$ cat src/rtl/fcpu_pkg.sv
// Shared CDB constants and beat layout.
// Used by the broadcaster and every reservation station.
package fcpu_pkg;

  localparam int RSV_ID_W = 4;
  localparam int DATA_W   = 32;
  localparam int CDB_W    = RSV_ID_W + DATA_W;

  typedef struct packed {
    logic [RSV_ID_W-1:0] tag;
    logic [DATA_W-1:0]   data;
  } cdb_t;

endpackage

$ cat src/rtl/cdb_broadcaster_if.sv
// Result-port and broadcast bundle of the CDB transmitter.
// slave is the broadcaster side, master the producer/observer side.
interface cdb_broadcaster_if #(
  parameter int N_SOURCES = 4,
  parameter int SRC_W     = $clog2(N_SOURCES)
);
  import fcpu_pkg::*;

  logic [N_SOURCES-1:0]       i_valid;
  logic [N_SOURCES*CDB_W-1:0] i_data;
  logic [N_SOURCES-1:0]       i_ready;
  logic                       cdb_valid;
  cdb_t                       cdb;
  logic [SRC_W-1:0]           o_grant;
  logic                       o_busy;

  modport slave (
    input  i_valid, i_data,
    output i_ready, cdb_valid, cdb,
    output o_grant, o_busy
  );

  modport master (
    output i_valid, i_data,
    input  i_ready, cdb_valid, cdb,
    input  o_grant, o_busy
  );

endinterface

$ cat src/rtl/cdb_source_fifo.sv
// Per-source result buffer in front of the CDB arbiter.
// Pointers carry one extra wrap bit to tell full from empty.
module cdb_source_fifo #(
  parameter int DEPTH_W = 1,
  parameter int WIDTH   = 36
) (
  input  logic             clk,
  input  logic             rst,
  input  logic             push,
  input  logic [WIDTH-1:0] din,
  input  logic             pop,
  output logic [WIDTH-1:0] dout,
  output logic             empty,
  output logic             full
);

  logic [WIDTH-1:0] mem [2**DEPTH_W];
  logic [DEPTH_W:0] wptr;
  logic [DEPTH_W:0] rptr;
  logic             do_push;
  logic             do_pop;

  assign empty = (wptr == rptr);
  assign full  = (wptr[DEPTH_W] != rptr[DEPTH_W])
              && (wptr[DEPTH_W-1:0] == rptr[DEPTH_W-1:0]);

  assign do_push = push & ~full;
  assign do_pop  = pop & ~empty;
  assign dout    = mem[rptr[DEPTH_W-1:0]];

  // Advance pointers; reset discards everything buffered.
  always_ff @(posedge clk) begin
    if (rst) begin
      wptr <= '0;
      rptr <= '0;
    end else begin
      if (do_push) wptr <= wptr + 1'b1;
      if (do_pop)  rptr <= rptr + 1'b1;
    end
  end

  // Storage write; contents are don't-care until pushed.
  always_ff @(posedge clk) begin
    if (do_push) mem[wptr[DEPTH_W-1:0]] <= din;
  end

endmodule

$ cat src/rtl/cdb_broadcaster.sv
// CDB transmit end: buffers FU results per source and
// broadcasts one beat per cycle under round-robin arbitration.
module cdb_broadcaster
  import fcpu_pkg::*;
#(
  parameter int N_SOURCES    = 4,
  parameter int FIFO_DEPTH_W = 1,
  parameter int SRC_W        = $clog2(N_SOURCES)
) (
  input logic             clk,
  input logic             rst,
  cdb_broadcaster_if.slave bus
);

  logic [N_SOURCES-1:0]            empty;
  logic [N_SOURCES-1:0]            full;
  logic [N_SOURCES-1:0]            push;
  logic [N_SOURCES-1:0]            pop;
  logic [N_SOURCES-1:0][CDB_W-1:0] head;

  logic [SRC_W-1:0] rr_ptr;
  logic [SRC_W-1:0] gnt;
  logic             any;

  logic             cdb_valid_q;
  cdb_t             cdb_q;
  logic [SRC_W-1:0] grant_q;

  assign bus.i_ready = ~full & {N_SOURCES{~rst}};
  assign push        = bus.i_valid & bus.i_ready;

  for (genvar g = 0; g < N_SOURCES; g++) begin : g_src
    cdb_source_fifo #(
      .DEPTH_W (FIFO_DEPTH_W),
      .WIDTH   (CDB_W)
    ) u_fifo (
      .clk   (clk),
      .rst   (rst),
      .push  (push[g]),
      .din   (bus.i_data[g*CDB_W +: CDB_W]),
      .pop   (pop[g]),
      .dout  (head[g]),
      .empty (empty[g]),
      .full  (full[g])
    );
  end

  // Pick the first non-empty head starting at rr_ptr.
  always_comb begin : arb
    int k;
    k   = 0;
    any = 1'b0;
    gnt = '0;
    for (int i = 0; i < N_SOURCES; i++) begin
      k = int'(rr_ptr) + i;
      if (k >= N_SOURCES) k = k - N_SOURCES;
      if (!any && !empty[k]) begin
        any = 1'b1;
        gnt = SRC_W'(k);
      end
    end
  end

  // Pop only the granted FIFO.
  always_comb begin
    pop = '0;
    for (int s = 0; s < N_SOURCES; s++) begin
      pop[s] = any && (gnt == SRC_W'(s));
    end
  end

  // Rotate priority past the winner; hold when idle.
  always_ff @(posedge clk) begin
    if (rst) begin
      rr_ptr <= '0;
    end else if (any) begin
      if (gnt == SRC_W'(N_SOURCES - 1)) rr_ptr <= '0;
      else                              rr_ptr <= gnt + 1'b1;
    end
  end

  // Registered broadcast; payload holds when idle.
  always_ff @(posedge clk) begin
    if (rst) begin
      cdb_valid_q <= 1'b0;
      cdb_q       <= '0;
      grant_q     <= '0;
    end else begin
      cdb_valid_q <= any;
      if (any) begin
        cdb_q   <= cdb_t'(head[gnt]);
        grant_q <= gnt;
      end
    end
  end

  assign bus.cdb_valid = cdb_valid_q;
  assign bus.cdb       = cdb_q;
  assign bus.o_grant   = grant_q;
  assign bus.o_busy    = (|(~empty)) | cdb_valid_q;

endmodule

$ cat src/flat_wrapper.sv
// flat-port wrapper written by rule: the top's interface ports become plain ports
module cdb_broadcaster_flat import fcpu_pkg::*;
#(
  parameter int N_SOURCES    = 4,
  parameter int FIFO_DEPTH_W = 1,
  parameter int SRC_W        = $clog2(N_SOURCES)
)
  (clk, rst, bus_i_valid, bus_i_data, bus_i_ready, bus_cdb_valid, bus_cdb, bus_o_grant, bus_o_busy);
  cdb_broadcaster_if #(.N_SOURCES(N_SOURCES), .SRC_W(SRC_W)) bus_i ();
  input logic clk;
  input logic rst;
  input wire logic [$bits(bus_i.i_valid)-1:0] bus_i_valid;
  input wire logic [$bits(bus_i.i_data)-1:0] bus_i_data;
  output wire logic [$bits(bus_i.i_ready)-1:0] bus_i_ready;
  output wire logic [$bits(bus_i.cdb_valid)-1:0] bus_cdb_valid;
  output wire logic [$bits(bus_i.cdb)-1:0] bus_cdb;
  output wire logic [$bits(bus_i.o_grant)-1:0] bus_o_grant;
  output wire logic [$bits(bus_i.o_busy)-1:0] bus_o_busy;
  assign bus_i.i_valid = bus_i_valid;
  assign bus_i.i_data = bus_i_data;
  assign bus_i_ready = bus_i.i_ready;
  assign bus_cdb_valid = bus_i.cdb_valid;
  assign bus_cdb = bus_i.cdb;
  assign bus_o_grant = bus_i.o_grant;
  assign bus_o_busy = bus_i.o_busy;
  cdb_broadcaster #(.N_SOURCES(N_SOURCES), .FIFO_DEPTH_W(FIFO_DEPTH_W), .SRC_W(SRC_W)) u_core (.clk(clk), .rst(rst), .bus(bus_i));
endmodule
$ cat config.mk
export PLATFORM = ihp-sg13g2
export DESIGN_NAME = cdb_broadcaster_flat
export DESIGN_NICKNAME = d
export VERILOG_FILES = /design/src/rtl/fcpu_pkg.sv /design/src/rtl/cdb_broadcaster_if.sv /design/src/rtl/cdb_source_fifo.sv /design/src/rtl/cdb_broadcaster.sv /design/src/flat_wrapper.sv
export SDC_FILE = /design/constraint.sdc
export NUM_CORES = 1
export LEC_CHECK = 0
export ABC_CLOCK_PERIOD_IN_PS = 3900
export BUFFER_PORTS_ARGS = -buffer_cell sg13g2_buf_2
export CAP_MARGIN = 20
export CORE_ASPECT_RATIO = 1.75
export CORE_MARGIN = 24
export CORE_UTILIZATION = 45
export DETAILED_ROUTE_END_ITERATION = 8
export PLACE_DENSITY = 0.7
export SLEW_MARGIN = 15
export SYNTH_ARGS = -nofsm -noshare
export SYNTH_HDL_FRONTEND = slang
export SYNTH_HIERARCHICAL = 1
export SYNTH_SLANG_ARGS = --single-unit
$ cat constraint.sdc
create_clock -name clk -period 3.9 [get_ports clk]
set_clock_uncertainty 0.1 [all_clocks]
set_input_delay 0.39 -clock clk [delete_from_list [all_inputs] [get_ports clk]]
set_output_delay 0.39 -clock clk [all_outputs]
set_load 0.03 [all_outputs]
Word-level counts from Yosys, hierarchy flattened
Memory sizes are Yosys's and may differ from the RTL's. A register that Yosys moved wholly into a read port is not among the register bits.
Cells that the tools add are included.
- bits in registers: 57
- bits in latches: 0
- bits in writable memories: 288
- ROM bits: 0
- input bits: 150
- output and inout port bits: 44
- word-level logic and storage cells: 140
- memories: 4
- $add $sub $neg: 16
- $mul: 0
- divide/modulo/power cells: 0
- $lt $le $gt $ge: 9
- eq/ne operators: 15
- shifts and indexed selects: 0
- multiplexer cells: 43
- bitwise logic cells: 22
- reduce and logical (&&, ||, !) cells: 18
- memories (memory ; depth ; bits a word ; rd ports ; clocked after Yosys merged registers in ; wr ports ; line ; RTL):
    u_core.g_src[0].u_fifo.mem ; 2 ; 36 ; 1 ; 1 ; 1 ; cdb_source_fifo.sv:17 ; logic [WIDTH-1:0] mem [2**DEPTH_W];
    u_core.g_src[1].u_fifo.mem ; 2 ; 36 ; 1 ; 1 ; 1 ; cdb_source_fifo.sv:17 ;
    u_core.g_src[2].u_fifo.mem ; 2 ; 36 ; 1 ; 1 ; 1 ; cdb_source_fifo.sv:17 ;
    u_core.g_src[3].u_fifo.mem ; 2 ; 36 ; 1 ; 1 ; 1 ; cdb_source_fifo.sv:17 ;
- operators by type and width (kind ; number):
    < comparator 32 x 4 -> 1 bit (second input constant) ; 4
    two-way mux 32 bit ; 4
    >= comparator 32 x 4 -> 1 bit (second input constant) ; 3
    subtractor 32 x 4 -> 32 bit (second input constant) ; 3
    binary-select mux 36 bit (select 2 bit) ; 1
    two-way mux 36 bit ; 1
    two-way mux 1 bit ; 28
    adder 2 x 1 -> 2 bit (second input constant) ; 9
    logical AND 1 bit ; 11
    two-way mux 2 bit ; 5
    inverter 1 bit ; 9
    bitwise AND 1 bit ; 8
    bitwise AND 4 bit ; 2
    binary-select mux 1 bit (select 2 bit) ; 4
    equality test 2 bit ; 4
    inverter 4 bit ; 2
    adder 2 x 2 -> 3 bit (second input constant) ; 2
    logical NOT 1 bit ; 5
    equality test 1 bit ; 4
    equality test 2 bit (second input constant) ; 2
    != test 1 bit ; 4
    OR reduction 4 bit ; 1
    subtractor 2 x 3 -> 4 bit (second input constant) ; 1
    adder 2 x 1 -> 3 bit (second input constant) ; 1
    other kinds (5) ; 5

Logic depth before layout (Yosys ltp)
Gate-level depths: netlist of the first run.
- word-level depth: 20
- depth in mapped cells: 13
- gate-level depth less buffers: 9

Cells and area by module
Netlist of the first run, hierarchy kept.
- modules (own cells, without submodules) (module ; instances ; cells each ; area an instance (sq um) ; sequential area each (sq um)):
    cdb_source_fifo ; 4 ; 230 ; 6384.9 ; 3772.1
    cdb_broadcaster ; 1 ; 477 ; 6339.5 ; 2008.5

Least setup slack after synthesis of the first run
Ideal clock, no wire load.
- path type: input to register
- from: input port rst
- to: memory u_core.g_src[0].u_fifo.mem[1][10]
- library setup time: 0.122 ns
- arrival time: 1.589 ns
- data required time: 3.678 ns
- path slack: 2.090 ns
- stages on the path: 9
- path buffers: 4
- cell sequence: buf_1 buf_1 nor2_1 and2_1 nand2_1 a21oi_1 buf_4 buf_8 mux2_1
- word-level cells in the longest chain between the ends: 6
- RTL lines (element ; line ; RTL):
    start, declared ; flat_wrapper.sv:11 ; input logic rst;
    inverter 1 bit ; cdb_broadcaster.sv:29 ; assign bus.i_ready = ~full & {N_SOURCES{~rst}};
    bitwise AND 4 bit ; cdb_broadcaster.sv:29 ;
    via bus_i_ready[0] ; flat_wrapper.sv:14 ; output wire logic [$bits(bus_i.i_ready)-1:0] bus_i_ready;
    bitwise AND 4 bit ; cdb_broadcaster.sv:30 ; assign push = bus.i_valid & bus.i_ready;
    via u_core.push[0] ; cdb_broadcaster.sv:17 ; logic [N_SOURCES-1:0] push;
    bitwise AND 1 bit ; cdb_source_fifo.sv:27 ; assign do_push = push & ~full;
    two-way mux 1 bit ; cdb_source_fifo.sv:44 ; if (do_push) mem[wptr[DEPTH_W-1:0]] <= din;
    two-way mux 1 bit (implied by the code) ; cdb_source_fifo.sv:44 ;
    end, declared ; cdb_source_fifo.sv:17 ;
The timed path passes the listed nets, and every way through them passes these cells.

Final worst setup path of the first run
- from: register u_core.g_src[0].u_fifo.wptr[1]
- to: register u_core.cdb_q (netlist bit u_core/bus.cdb[16])
- word-level cells in the longest chain between the ends: 15
- elaborated cells on any way between the ends: 31
- classes of those cells: 1 x eq/ne; 22 x mux; 8 x reduce/logical
- RTL lines (element ; line ; RTL):
    start, declared ; cdb_source_fifo.sv:18 ; logic [DEPTH_W:0] wptr;
    start signal, assigned ; cdb_source_fifo.sv:37 ; if (do_push) wptr <= wptr + 1'b1;
    equality test 2 bit (*) ; cdb_source_fifo.sv:23 ; assign empty = (wptr == rptr);
    via u_core.empty[0] ; cdb_broadcaster.sv:15 ; logic [N_SOURCES-1:0] empty;
    binary-select mux 1 bit (select 2 bit) ; cdb_broadcaster.sv:57 ; if (!any && !empty[k]) begin
    two-way mux 1 bit (implied by the code) (2 in a row) ; cdb_broadcaster.sv:57 ;
    logical NOT 1 bit ; cdb_broadcaster.sv:57 ;
    logical AND 1 bit ; cdb_broadcaster.sv:57 ;
    two-way mux 1 bit ; cdb_broadcaster.sv:57 ;
    logical NOT 1 bit ; cdb_broadcaster.sv:57 ;
    logical AND 1 bit ; cdb_broadcaster.sv:57 ;
    two-way mux 1 bit ; cdb_broadcaster.sv:57 ;
    logical NOT 1 bit ; cdb_broadcaster.sv:57 ;
    logical AND 1 bit ; cdb_broadcaster.sv:57 ;
    two-way mux 2 bit ; cdb_broadcaster.sv:57 ;
    binary-select mux 36 bit (select 2 bit) ; cdb_broadcaster.sv:91 ; cdb_q <= cdb_t'(head[gnt]);
    two-way mux 36 bit (implied by the code) ; cdb_broadcaster.sv:91 ;
    end signal, assigned ; cdb_broadcaster.sv:91 ;
    end, declared ; cdb_broadcaster.sv:26 ; cdb_t cdb_q;
Mark *: on every way through the listed nets, which the timed path passes. The rest lies on a longest branch. The select of a mux whose other input is x is not followed.
A chain may end at the register's enable or synchronous reset.

==> results of run 1 <==
-- cells in the final DEF, fill, tap and decap left out --
cell,instances
sg13g2_a21o_1,21
sg13g2_a21oi_1,104
sg13g2_a21oi_2,1
sg13g2_a221oi_1,3
sg13g2_a22oi_1,1
sg13g2_and2_1,15
sg13g2_and3_1,4
sg13g2_and4_1,1
sg13g2_buf_1,120
sg13g2_buf_16,57
sg13g2_buf_2,196
sg13g2_buf_8,1
sg13g2_dfrbpq_1,349
sg13g2_inv_1,81
sg13g2_inv_4,1
sg13g2_mux2_1,448
sg13g2_mux2_2,32
sg13g2_nand2_1,9
sg13g2_nand2_2,1
sg13g2_nand2b_1,10
sg13g2_nand3b_1,28
sg13g2_nand4_1,2
sg13g2_nor2_1,37
sg13g2_nor2_2,1
sg13g2_nor2b_1,21
sg13g2_nor2b_2,1
sg13g2_nor3_1,5
sg13g2_o21ai_1,99
sg13g2_or2_1,3
sg13g2_tiehi,349
sg13g2_xnor2_1,4
sg13g2_xor2_1,8
-- state kept, by name, indices dropped and copies added, names as in the netlist, named ones only --
signal,flops
u_core/bus.cdb,36
u_core/bus.cdb_valid,1
u_core/bus.o_grant,2
u_core/g_src.u_fifo/mem,288
u_core/g_src.u_fifo/rptr,8
u_core/g_src.u_fifo/wptr,8
u_core/rr_ptr,2
-- through the flow --
stage                     instances  cell area (µm²)  setup WS (ns)  utilization, %  total power [mW]
after floorplan                1741            34380          2.090               -             10.95
after global placement         1955            35150          1.642           50.26             11.79
after detailed placement       1955            35150          1.559           50.26             11.92
after CTS                      2013            37760          1.554           53.99             15.17
after global routing           2013            37760          1.383           53.99             15.81
final                          2013            37760          1.552           53.99             15.04
-- worst paths after layout --
path | end | startpoint
max | u_core/bus.cdb[16] | u_core/g_src[0].u_fifo/wptr[1]
min | u_core/g_src[3].u_fifo/wptr[1] | rst
max reg2reg | u_core/bus.cdb[16] | u_core/g_src[0].u_fifo/wptr[1]
min reg2reg | u_core/g_src[0].u_fifo/mem[0][20] | u_core/g_src[0].u_fifo/mem[0][20]
-- layer usage --
metal	vias to the layer above	share of wire [%]
Metal1	6047	-
Metal4	0	1.7
Metal3	172	46
Metal2	5051	52
Metal5	-	0
-- area by class of cell --
type	count	area [µm²]
Fill cell	3737	32180
Sequential cell	349	17100
Multi-Input combinational cell	859	12420
Timing Repair Buffer	316	2649
Clock buffer	58	2609
Tie cell	349	2533
Inverter	82	451.8
-- critical path, delay by kind of cell, from the launching register on --
family / cells / cell delay (ns)
buffers and inverters: 3 / 0.80
xor gates and xnor gates: 1 / 0.13
DFF: 1 / 0.22
AOI/OAI and AO/OA: 2 / 0.36
muxes: 1 / 0.22
and+or+nand+nor: 3 / 0.40
-- cells by family after synthesis --
group,Yosys count,synth area share [%]
mux,480,27.50
flops,349,53.63
compound gates,229,6.830
buf+inv,184,7.297
simple gates,138,4.081
xor+xnor,12,0.5464
other cells,5,0.1138
-- power by group --
part / switching (mW) / internal, mW / total (mW)
clock: 1.08 / 2.14 / 3.22
combinational: 2.09 / 2.30 / 4.39
sequential: 0.545 / 6.88 / 7.43
==> flow_summary.json, run 1 <==
{
  "r2r_setup_slack_ns": 1.55,
  "worst_slew_pin_slew_ns": 0.6083,
  "antenna_found_initial": 0,
  "post-synth-top-area-cell": "sg13g2_dfrbpq_1",
  "rsz0062_at_grt": "no",
  "insertion_delay_ns": 0.28,
  "clock_tree_from_tritoncts": "done",
  "run_status": "finished clean",
  "timing.slew.headroom_pct": 75.74,
  "whs_ns": 0.1968,
  "chipWidth_um": 249.2,
  "floorplan.tapcells": 0,
  "metal2_usage_pct": 19.55,
  "drive_above_1_share_pct": 14.46,
  "ir_drop_mv": 6.000,
  "drcViolationCount": 0,
  "critPathMostFrequentCell": "sg13g2_buf_1",
  "synth_area_mm2": 0.03188,
  "crit_path_top_delay_cell": "sg13g2_buf_1",
  "cts-root-to-sink-buffers": 3,
  "ys_top_cells_by_count": "sg13g2_mux2_1 (448), sg13g2_dfrbpq_1 (349), sg13g2_a21oi_1 (104)",
  "grtUsagemetal4_pct": 0,
  "via_count": 11270,
  "global_route.usage.total_pct": 8.074,
  "cts.root.buffer_cell": "sg13g2_buf_16",
  "path_cells": "xor2_1 > nor2_1 > buf_1 > nor2_1 > or2_1 > a221oi_1 > buf_1 > buf_1 > mux2_1 > a21o_1",
  "setup.worst_path.end_class": "flop",
  "setup.worst_path.start_class": "flop",
  "hold_path_depth": 2,
  "worstPathRequired_ns": 3.96,
  "layout-area-overhead-vs-synth_pct": 18.45,
  "wl_metal4_um": 1014,
  "detail_route.iter0.violations": 458,
  "worst-setup-path-type": "flop to flop",
  "hold_viol": 0,
  "grt_pass1_wl_um": 91070,
  "mean_instance_size_in_the_synthesized_netlist_um2": 22.82,
  "static-leakage-power_nw": 2259,
  "first_pass_iters": 4,
  "die_h_um": 400.1,
  "row_count": 92,
  "worstHoldPathType": "primary input to flop",
  "yosysTopAreaCellShare_pct": 53.63,
  "post-dp-hpwl_um": 50090,
  "synth-seq-area-share_pct": 53.63,
  "worst-path-max-fanout": 8,
  "tritoncts.num_buffers": 53,
  "p_per_area_mw_per_mm2": 398.3,
  "wl_metal3_um": 28310,
  "fmaxAchievable_mhz": 426.0,
  "grt_busiest_layer": "Metal2",
  "route.detailed.wl_per_inst_um": 30.46,
  "wl_metal2_um": 31980,
  "first_global_vias": 12480,
  "cap_viol_max_count": 0,
  "initial_utilization_pct": 45.58,
  "worst_setup_hold_path_clk_slew_ns": 0.03,
  "ant_nets": 0,
  "die-area_mm2": 0.09970,
  "ys_ff_latch": 349,
  "crit_path_max_incr_delay_ns": 0.33,
  "ys_warn_count": 8,
  "place.gp.congestion": 0.5140,
  "layout_worst_path_cycle_share_pct": 60.20,
  "syn_inst": 1397,
  "number_of_nets_in_the_layout": 2160,
  "timing_max_transition_violations_final": 0,
  "fp.coreArea_mm2": 0.06994,
  "antenna_cells": 0,
  "number_of_max_fanout_violations_in_the_final_report": 0,
  "finalSetupViolations": 0,
  "postSynth.topFlopCell": "sg13g2_dfrbpq_1",
  "grt_max_degree": 9,
  "cts_resized": 0,
  "setup-tns-final_ns": 0,
  "vias_per_cell": 5.599,
  "postCtsHoldBufs": 0,
  "ios": 194,
  "finalWorstPathRequiredPeriod_ns": 2.348,
  "routed_wl_um": 61310,
  "yosysMostFrequentCell": "sg13g2_mux2_1",
  "worstPathArrival_ns": 2.41,
  "globalRoutemetal3Util_pct": 13.32,
  "post_synth_main_area_contributors": "sg13g2_dfrbpq_1 (54%), sg13g2_mux2_1 (25%), sg13g2_a21oi_1 (3.0%), sg13g2_o21ai_1 (2.8%), sg13g2_buf_8 (2.4%)",
  "netlist-cell-type-count": 33,
  "io_port_bufs": 193,
  "globalRoute.totalOverflow": 0,
  "cts.repair_timing.setup_buffer_count": 0,
  "cts.sink_count": 349,
  "h-tree-depth": 3,
  "worst-r2r-cell-count": 10
}
(Power assumes the default switching activity.)
==> inputs of run 2 (changes only) <==
--- a/config.mk
+++ b/config.mk
@@ -5,14 +5,14 @@
 export SDC_FILE = /design/constraint.sdc
 export NUM_CORES = 1
 export LEC_CHECK = 0
-export ABC_CLOCK_PERIOD_IN_PS = 3900
+export ABC_CLOCK_PERIOD_IN_PS = 2000
 export BUFFER_PORTS_ARGS = -buffer_cell sg13g2_buf_2
 export CAP_MARGIN = 20
 export CORE_ASPECT_RATIO = 1.75
 export CORE_MARGIN = 24
 export CORE_UTILIZATION = 45
 export DETAILED_ROUTE_END_ITERATION = 8
-export PLACE_DENSITY = 0.7
+export PLACE_DENSITY = 0.73
 export SLEW_MARGIN = 15
 export SYNTH_ARGS = -nofsm -noshare
 export SYNTH_HDL_FRONTEND = slang
==> constraint.sdc (replaced) <==
create_clock -name clk -period 2 [get_ports clk]
set_clock_uncertainty 0.1 [all_clocks]
set_input_delay 0.2 -clock clk [delete_from_list [all_inputs] [get_ports clk]]
set_output_delay 0.2 -clock clk [all_outputs]
set_load 0.03 [all_outputs]
==> flow_summary.json, run 2 (synthesis results as in run 1) <==
{
  "run_status": "finished clean",
  "initial_utilization_pct": 45.58,
  "chipWidth_um": 249.2,
  "tritoncts.num_buffers": 53,
  "power.combinational.fraction_pct": 30.5,
  "finalWorstPathRequiredPeriod_ns": 1.822,
  "static-leakage-power_nw": 2144,
  "utilization_pct": 58.07,
  "worstHoldPathType": "primary input to flop",
  "crit_path_max_incr_delay_ns": 0.36,
  "ir_drop_mv": 20.43,
  "globalRoute.totalOverflow": 0,
  "worst_slew_pin_slew_ns": 0.4167,
  "ios": 194,
  "worstPathRequired_ns": 2.05,
  "first_pass_iters": 5,
  "row_count": 92,
  "detail_route.iter0.violations": 558,
  "route.detailed.wl_per_inst_um": 28.75,
  "h-tree-depth": 3,
  "die-area_mm2": 0.09970,
  "timing.hold.worst_endpoint": "u_core/g_src[1].u_fifo/mem[0][6]",
  "drive_above_1_share_pct": 15.17,
  "place.gp.congestion": 0.5235,
  "swShare_pct": 24.64,
  "net-switching-power_mw": 7.353,
  "r2r_setup_slack_ns": 0.18,
  "worst_path_dominant_cell_family": "compound AO/OA/AOI/OAI gates",
  "first_global_vias": 13100,
  "worstReg2RegEnd": "u_core/bus.cdb[16]",
  "hold_path_depth": 2,
  "timing_max_transition_violations_final": 0,
  "layout_worst_path_cycle_share_pct": 91.10,
  "clock_tree_from_tritoncts": "done",
  "fmaxAchievable_mhz": 548.9,
  "floorplan.tapcells": 0,
  "via_count": 11960,
  "worst_setup_hold_path_clk_slew_ns": 0.02,
  "worst-path-max-fanout": 8,
  "cell_internal_pwr_mw": 22.49,
  "fp.coreArea_mm2": 0.06994,
  "vias_per_cell": 5.464,
  "layout-area-overhead-vs-synth_pct": 27.40,
  "global_route.usage.total_pct": 8.312,
  "worst-path-buf-inv": 2,
  "startpoint_of_the_tightest_hold_check_path": "bus_i_data[42]",
  "drcViolationCount": 0,
  "layout.cells.most_common_list": "sg13g2_mux2_1 (448), sg13g2_dfrbpq_1 (349), sg13g2_tiehi (349), sg13g2_buf_2 (212), sg13g2_dlygate4sd3_1 (140)",
  "insertion_delay_ns": 0.29,
  "antenna_found_initial": 0,
  "cts.sink_count": 349,
  "rsz0062_at_grt": "no",
  "grt_max_degree": 9,
  "worstPathArrival_ns": 1.88,
  "grt_pass1_wl_um": 94410,
  "r2r_start": "u_core/g_src[0].u_fifo/wptr[1]",
  "cts-root-to-sink-buffers": 3,
  "largest_register_ffs": 288,
  "clk_network_pwr_share_pct": 21.0,
  "layout.cells.most_common": "sg13g2_mux2_1",
  "crit_path_top_delay_cell": "sg13g2_a221oi_1",
  "hold_viol": 0,
  "worst-r2r-cell-count": 9,
  "number_of_nets_in_the_layout": 2335,
  "timing.slew.headroom_pct": 83.38,
  "die_h_um": 400.1,
  "p_per_area_mw_per_mm2": 734.8,
  "io_port_bufs": 193,
  "finalSetupViolations": 0,
  "p_seq_share_pct": 48.5,
  "worst-setup-path-type": "flop to flop",
  "cap_viol_max_count": 0,
  "ant_nets": 0,
  "path_cells": "xor2_1 > nor2_2 > or2_1 > a221oi_1 > buf_8 > buf_2 > nand3b_1 > a21oi_1 > a21o_1",
  "number_of_max_fanout_violations_in_the_final_report": 0,
  "cts.root.buffer_cell": "sg13g2_buf_16",
  "routed_wl_um": 62900,
  "setup-tns-final_ns": 0,
  "post-dp-hpwl_um": 51300,
  "setup.worst_path.start_class": "flop",
  "setup.worst_path.end_class": "flop",
  "antenna_cells": 0
}
-- run 2: timing repair --
| action | CTS | global route |
|---|---|---|
| endpoints found under the hold margin | 252 | 7 |
| setup buffers | 1 | 1 |
| resized for setup | 1 | 6 |
| endpoints found under the setup margin | 5 | 22 |
| pin swaps | 1 | 1 |
| hold buffers | 136 | 4 |
-- run 2: area by class of cell --
cell class | instances | area (µm²)
fill | 3549 | 29330
sequential | 349 | 17100
multi-input combinational | 859 | 12430
timing repair buffer | 491 | 5489
clock buffer | 58 | 2609
tie | 349 | 2533
inverter | 82 | 451.8
-- run 2: power groups by stage --
stage,sequential [mW],clock [mW],combinational (mW)
floorplan,14.4,0,6.97
CTS,14.5,6.32,9.18
global placement,14.4,0,8.74
finish,14.5,6.25,9.11
detailed placement,14.6,0,8.92
global route,14.7,6.56,10.0
-- run 2: layer usage --
metal / share of wire [%] / global-route usage (%) / wire (µm) / vias up
Metal1: - / - / - / 6406
Metal2: 53 / 20.30 / 33190 / 5336
Metal3: 45 / 13.49 / 28380 / 212
Metal4: 2.1 / 0.1078 / 1318 / 2
Metal5: 0.019 / 0 / 12 / -
-- run 2: worst max-delay path by stage --
stage,start,to,cells after the start
floorplan,rst,u_core/g_src[0].u_fifo/mem[1][10],9
detailed placement,u_core/g_src[0].u_fifo/rptr[1],u_core/bus.cdb[22],9
CTS,u_core/g_src[2].u_fifo/wptr[1],bus_o_busy,7
global placement,u_core/g_src[0].u_fifo/wptr[1],u_core/bus.cdb[4],9
global route,u_core/g_src[1].u_fifo/wptr[1],u_core/g_src[1].u_fifo/mem[0][11],9
finish,u_core/g_src[0].u_fifo/wptr[1],u_core/bus.cdb[16],9
-- run 2: per-stage QoR --
| step | power [mW] | worst slack, ns | cell area [µm²] | std cells | hold slack, ns |
|---|---|---|---|---|---|
| CTS | 30.01 | 0.003874 | 40520 | 2183 | 0.001347 |
| global placement | 23.17 | 0.05767 | 35680 | 1988 | 0.2020 |
| global route | 31.27 | 0.003703 | 40610 | 2188 | 0.002138 |
| finish | 29.84 | 0.1780 | 40610 | 2188 | 0.03778 |
| detailed placement | 23.49 | -0.002593 | 35680 | 1988 | 0.2043 |
| floorplan | 21.34 | 0.3797 | 34380 | 1741 | 0.1527 |
==> inputs of run 3 (changes only) <==
--- a/config.mk
+++ b/config.mk
@@ -12,7 +12,7 @@
 export CORE_MARGIN = 24
 export CORE_UTILIZATION = 45
 export DETAILED_ROUTE_END_ITERATION = 8
-export PLACE_DENSITY = 0.73
+export PLACE_DENSITY = 0.68
 export SLEW_MARGIN = 15
 export SYNTH_ARGS = -nofsm -noshare
 export SYNTH_HDL_FRONTEND = slang
==> flow_summary.json, run 3 (synthesis results as in run 1) <==
{
  "route.top_layer_used": "Metal4",
  "place.gp.congestion": 0.5276,
  "utilization_pct": 57.82,
  "first_global_vias": 13140,
  "floorplan.tapcells": 0,
  "largest_register_ffs": 288,
  "ir_drop_mv": 30.22,
  "chipWidth_um": 249.2,
  "worstHoldPathType": "primary input to flop",
  "timing.hold.worst_endpoint": "u_core/g_src[1].u_fifo/mem[1][23]",
  "finalSetupViolations": 0,
  "crit_path_top_delay_cell": "sg13g2_dfrbpq_1",
  "cts.root.buffer_cell": "sg13g2_buf_16",
  "wl_metal4_um": 996,
  "first_pass_iters": 5,
  "grt_pass1_wl_um": 93870,
  "run_status": "finished clean",
  "setup.worst_path.end_class": "flop",
  "worstPathRequired_ns": 2.05,
  "number_of_nets_in_the_layout": 2339,
  "wl_metal2_um": 32470,
  "via_count": 11790,
  "worst-r2r-cell-count": 11,
  "ant_nets": 0,
  "clock_tree_from_tritoncts": "done",
  "die_h_um": 400.1,
  "layout-area-overhead-vs-synth_pct": 26.86,
  "setup-tns-final_ns": 0,
  "critPathMostFrequentCell": "sg13g2_buf_2",
  "path_cells": "xor2_1 > nor2_2 > nor2_1 > or2_1 > a221oi_1 > buf_2 > buf_2 > buf_2 > buf_1 > mux2_1 > o21ai_1",
  "worst-path-buf-inv": 4,
  "clk_network_pwr_share_pct": 21.0,
  "post-dp-hpwl_um": 49980,
  "timing_max_transition_violations_final": 0,
  "layout.cells.most_common": "sg13g2_mux2_1",
  "layout_worst_path_cycle_share_pct": 93.26,
  "worst_path_dominant_cell_family": "buffers and inverters",
  "number_of_max_fanout_violations_in_the_final_report": 0,
  "cp-startpoint": "u_core/g_src[0].u_fifo/wptr[1]",
  "power.combinational.fraction_pct": 30.4,
  "cap_viol_max_count": 0,
  "io_port_bufs": 193,
  "worst_setup_hold_path_clk_slew_ns": 0.03,
  "crit_path_max_incr_delay_ns": 0.24,
  "hold_path_depth": 2,
  "cts.sink_count": 349,
  "drive_above_1_share_pct": 15.15,
  "r2r_start": "u_core/g_src[0].u_fifo/wptr[1]",
  "vias_per_cell": 5.380,
  "p_per_area_mw_per_mm2": 736.7,
  "die-area_mm2": 0.09970,
  "setup.worst_path.start_class": "flop",
  "route.detailed.wl_per_inst_um": 28.24,
  "worst-setup-path-type": "flop to flop",
  "insertion_delay_ns": 0.28,
  "worst-path-max-fanout": 8,
  "static-leakage-power_nw": 2151,
  "tritoncts.num_buffers": 53,
  "grt_max_degree": 9,
  "final_critical_path_setup_slack_ns": 0.1348,
  "r2r_setup_slack_ns": 0.13,
  "worst_slew_pin_slew_ns": 0.2920,
  "fp.coreArea_mm2": 0.06994,
  "routed_wl_um": 61910,
  "worstReg2RegEnd": "u_core/bus.cdb[31]",
  "antenna_cells": 0,
  "ios": 194,
  "h-tree-depth": 3,
  "hold_viol": 0,
  "globalRoute.totalOverflow": 0,
  "worstPathArrival_ns": 1.91,
  "cts-root-to-sink-buffers": 3,
  "antenna_found_initial": 0,
  "row_count": 92,
  "drcViolationCount": 0,
  "swShare_pct": 24.66,
  "startpoint_of_the_tightest_hold_check_path": "bus_i_data[59]",
  "layout.cells.most_common_list": "sg13g2_mux2_1 (448), sg13g2_dfrbpq_1 (349), sg13g2_tiehi (349), sg13g2_buf_2 (220), sg13g2_dlygate4sd3_1 (132)",
  "fmaxAchievable_mhz": 536.1,
  "rsz0062_at_grt": "no",
  "finalWorstPathRequiredPeriod_ns": 1.865,
  "wl_metal3_um": 28440,
  "p_seq_share_pct": 48.6,
  "detail_route.iter0.violations": 517,
  "net-switching-power_mw": 7.347,
  "initial_utilization_pct": 45.58,
  "dp_slack_ns": 0.04112,
  "timing.slew.headroom_pct": 88.35,
  "cell_internal_pwr_mw": 22.45,
  "global_route.usage.total_pct": 8.258
}
[run 3: cell count changes in the layout (fill, tap and decap cells not counted), sizes merged]
cell | previous run | this run
buf | 409 | 421
dlygate4sd3 | 140 | 132
[run 3: area by class of cell]
class / count / area (µm²)
fillers: 3562 / 29500
repair buffers: 495 / 5320
tie cells: 349 / 2533
inverters: 82 / 451.8
multi-input cells: 859 / 12430
clock buffers: 58 / 2609
flip-flops and latches: 349 / 17100
[run 3: through the flow]
stage / power, mW / cell area, µm² / cells / hold slack, ns
4_1_cts: 29.98 / 40270 / 2180 / 0.0007571
5_1_grt: 31.33 / 40440 / 2192 / 0.002687
3_3_place_gp: 23.26 / 35620 / 1997 / 0.2003
3_5_place_dp: 23.46 / 35620 / 1997 / 0.2092
6_report: 29.80 / 40440 / 2192 / 0.03629
2_1_floorplan: 21.34 / 34380 / 1741 / 0.1527
[run 3: metal layers]
layer / vias up / GRT usage (%)
Metal5: - / 0
Metal4: 0 / 0.01724
Metal3: 152 / 13.47
Metal2: 5227 / 20.17
Metal1: 6414 / -
[run 3: worst max-delay path by stage]
| stage | slack (ns) | endpoint | depth (start not counted) |
|---|---|---|---|
| 5_1_grt | 0.001 | u_core/bus.cdb[31] | 11 |
| 2_1_floorplan | 0.38 | u_core/g_src[0].u_fifo/mem[1][10] | 9 |
| 6_report | 0.13 | u_core/bus.cdb[31] | 11 |
| 3_5_place_dp | 0.04 | u_core/bus.cdb[18] | 9 |
| 4_1_cts | 0.03 | u_core/bus.cdb[15] | 9 |
| 3_3_place_gp | 0.06 | u_core/bus.cdb[11] | 9 |
[run 3: what timing repair did]
action	CTS	global route
resized for setup	4	4
endpoints found under the setup margin	1	45
hold buffers	125	7
endpoints found under the hold margin	230	8
pin swaps	0	3
setup buffers	0	5
[run 3: power by group through the flow]
stage          Combinational, mW  Clock (mW)  Sequential, mW
4_1_cts                     9.11        6.35            14.5
6_report                    9.05        6.27            14.5
5_1_grt                     10.0        6.59            14.7
2_1_floorplan               6.97           0            14.4
3_5_place_dp                8.87           0            14.6
3_3_place_gp                8.77           0            14.5
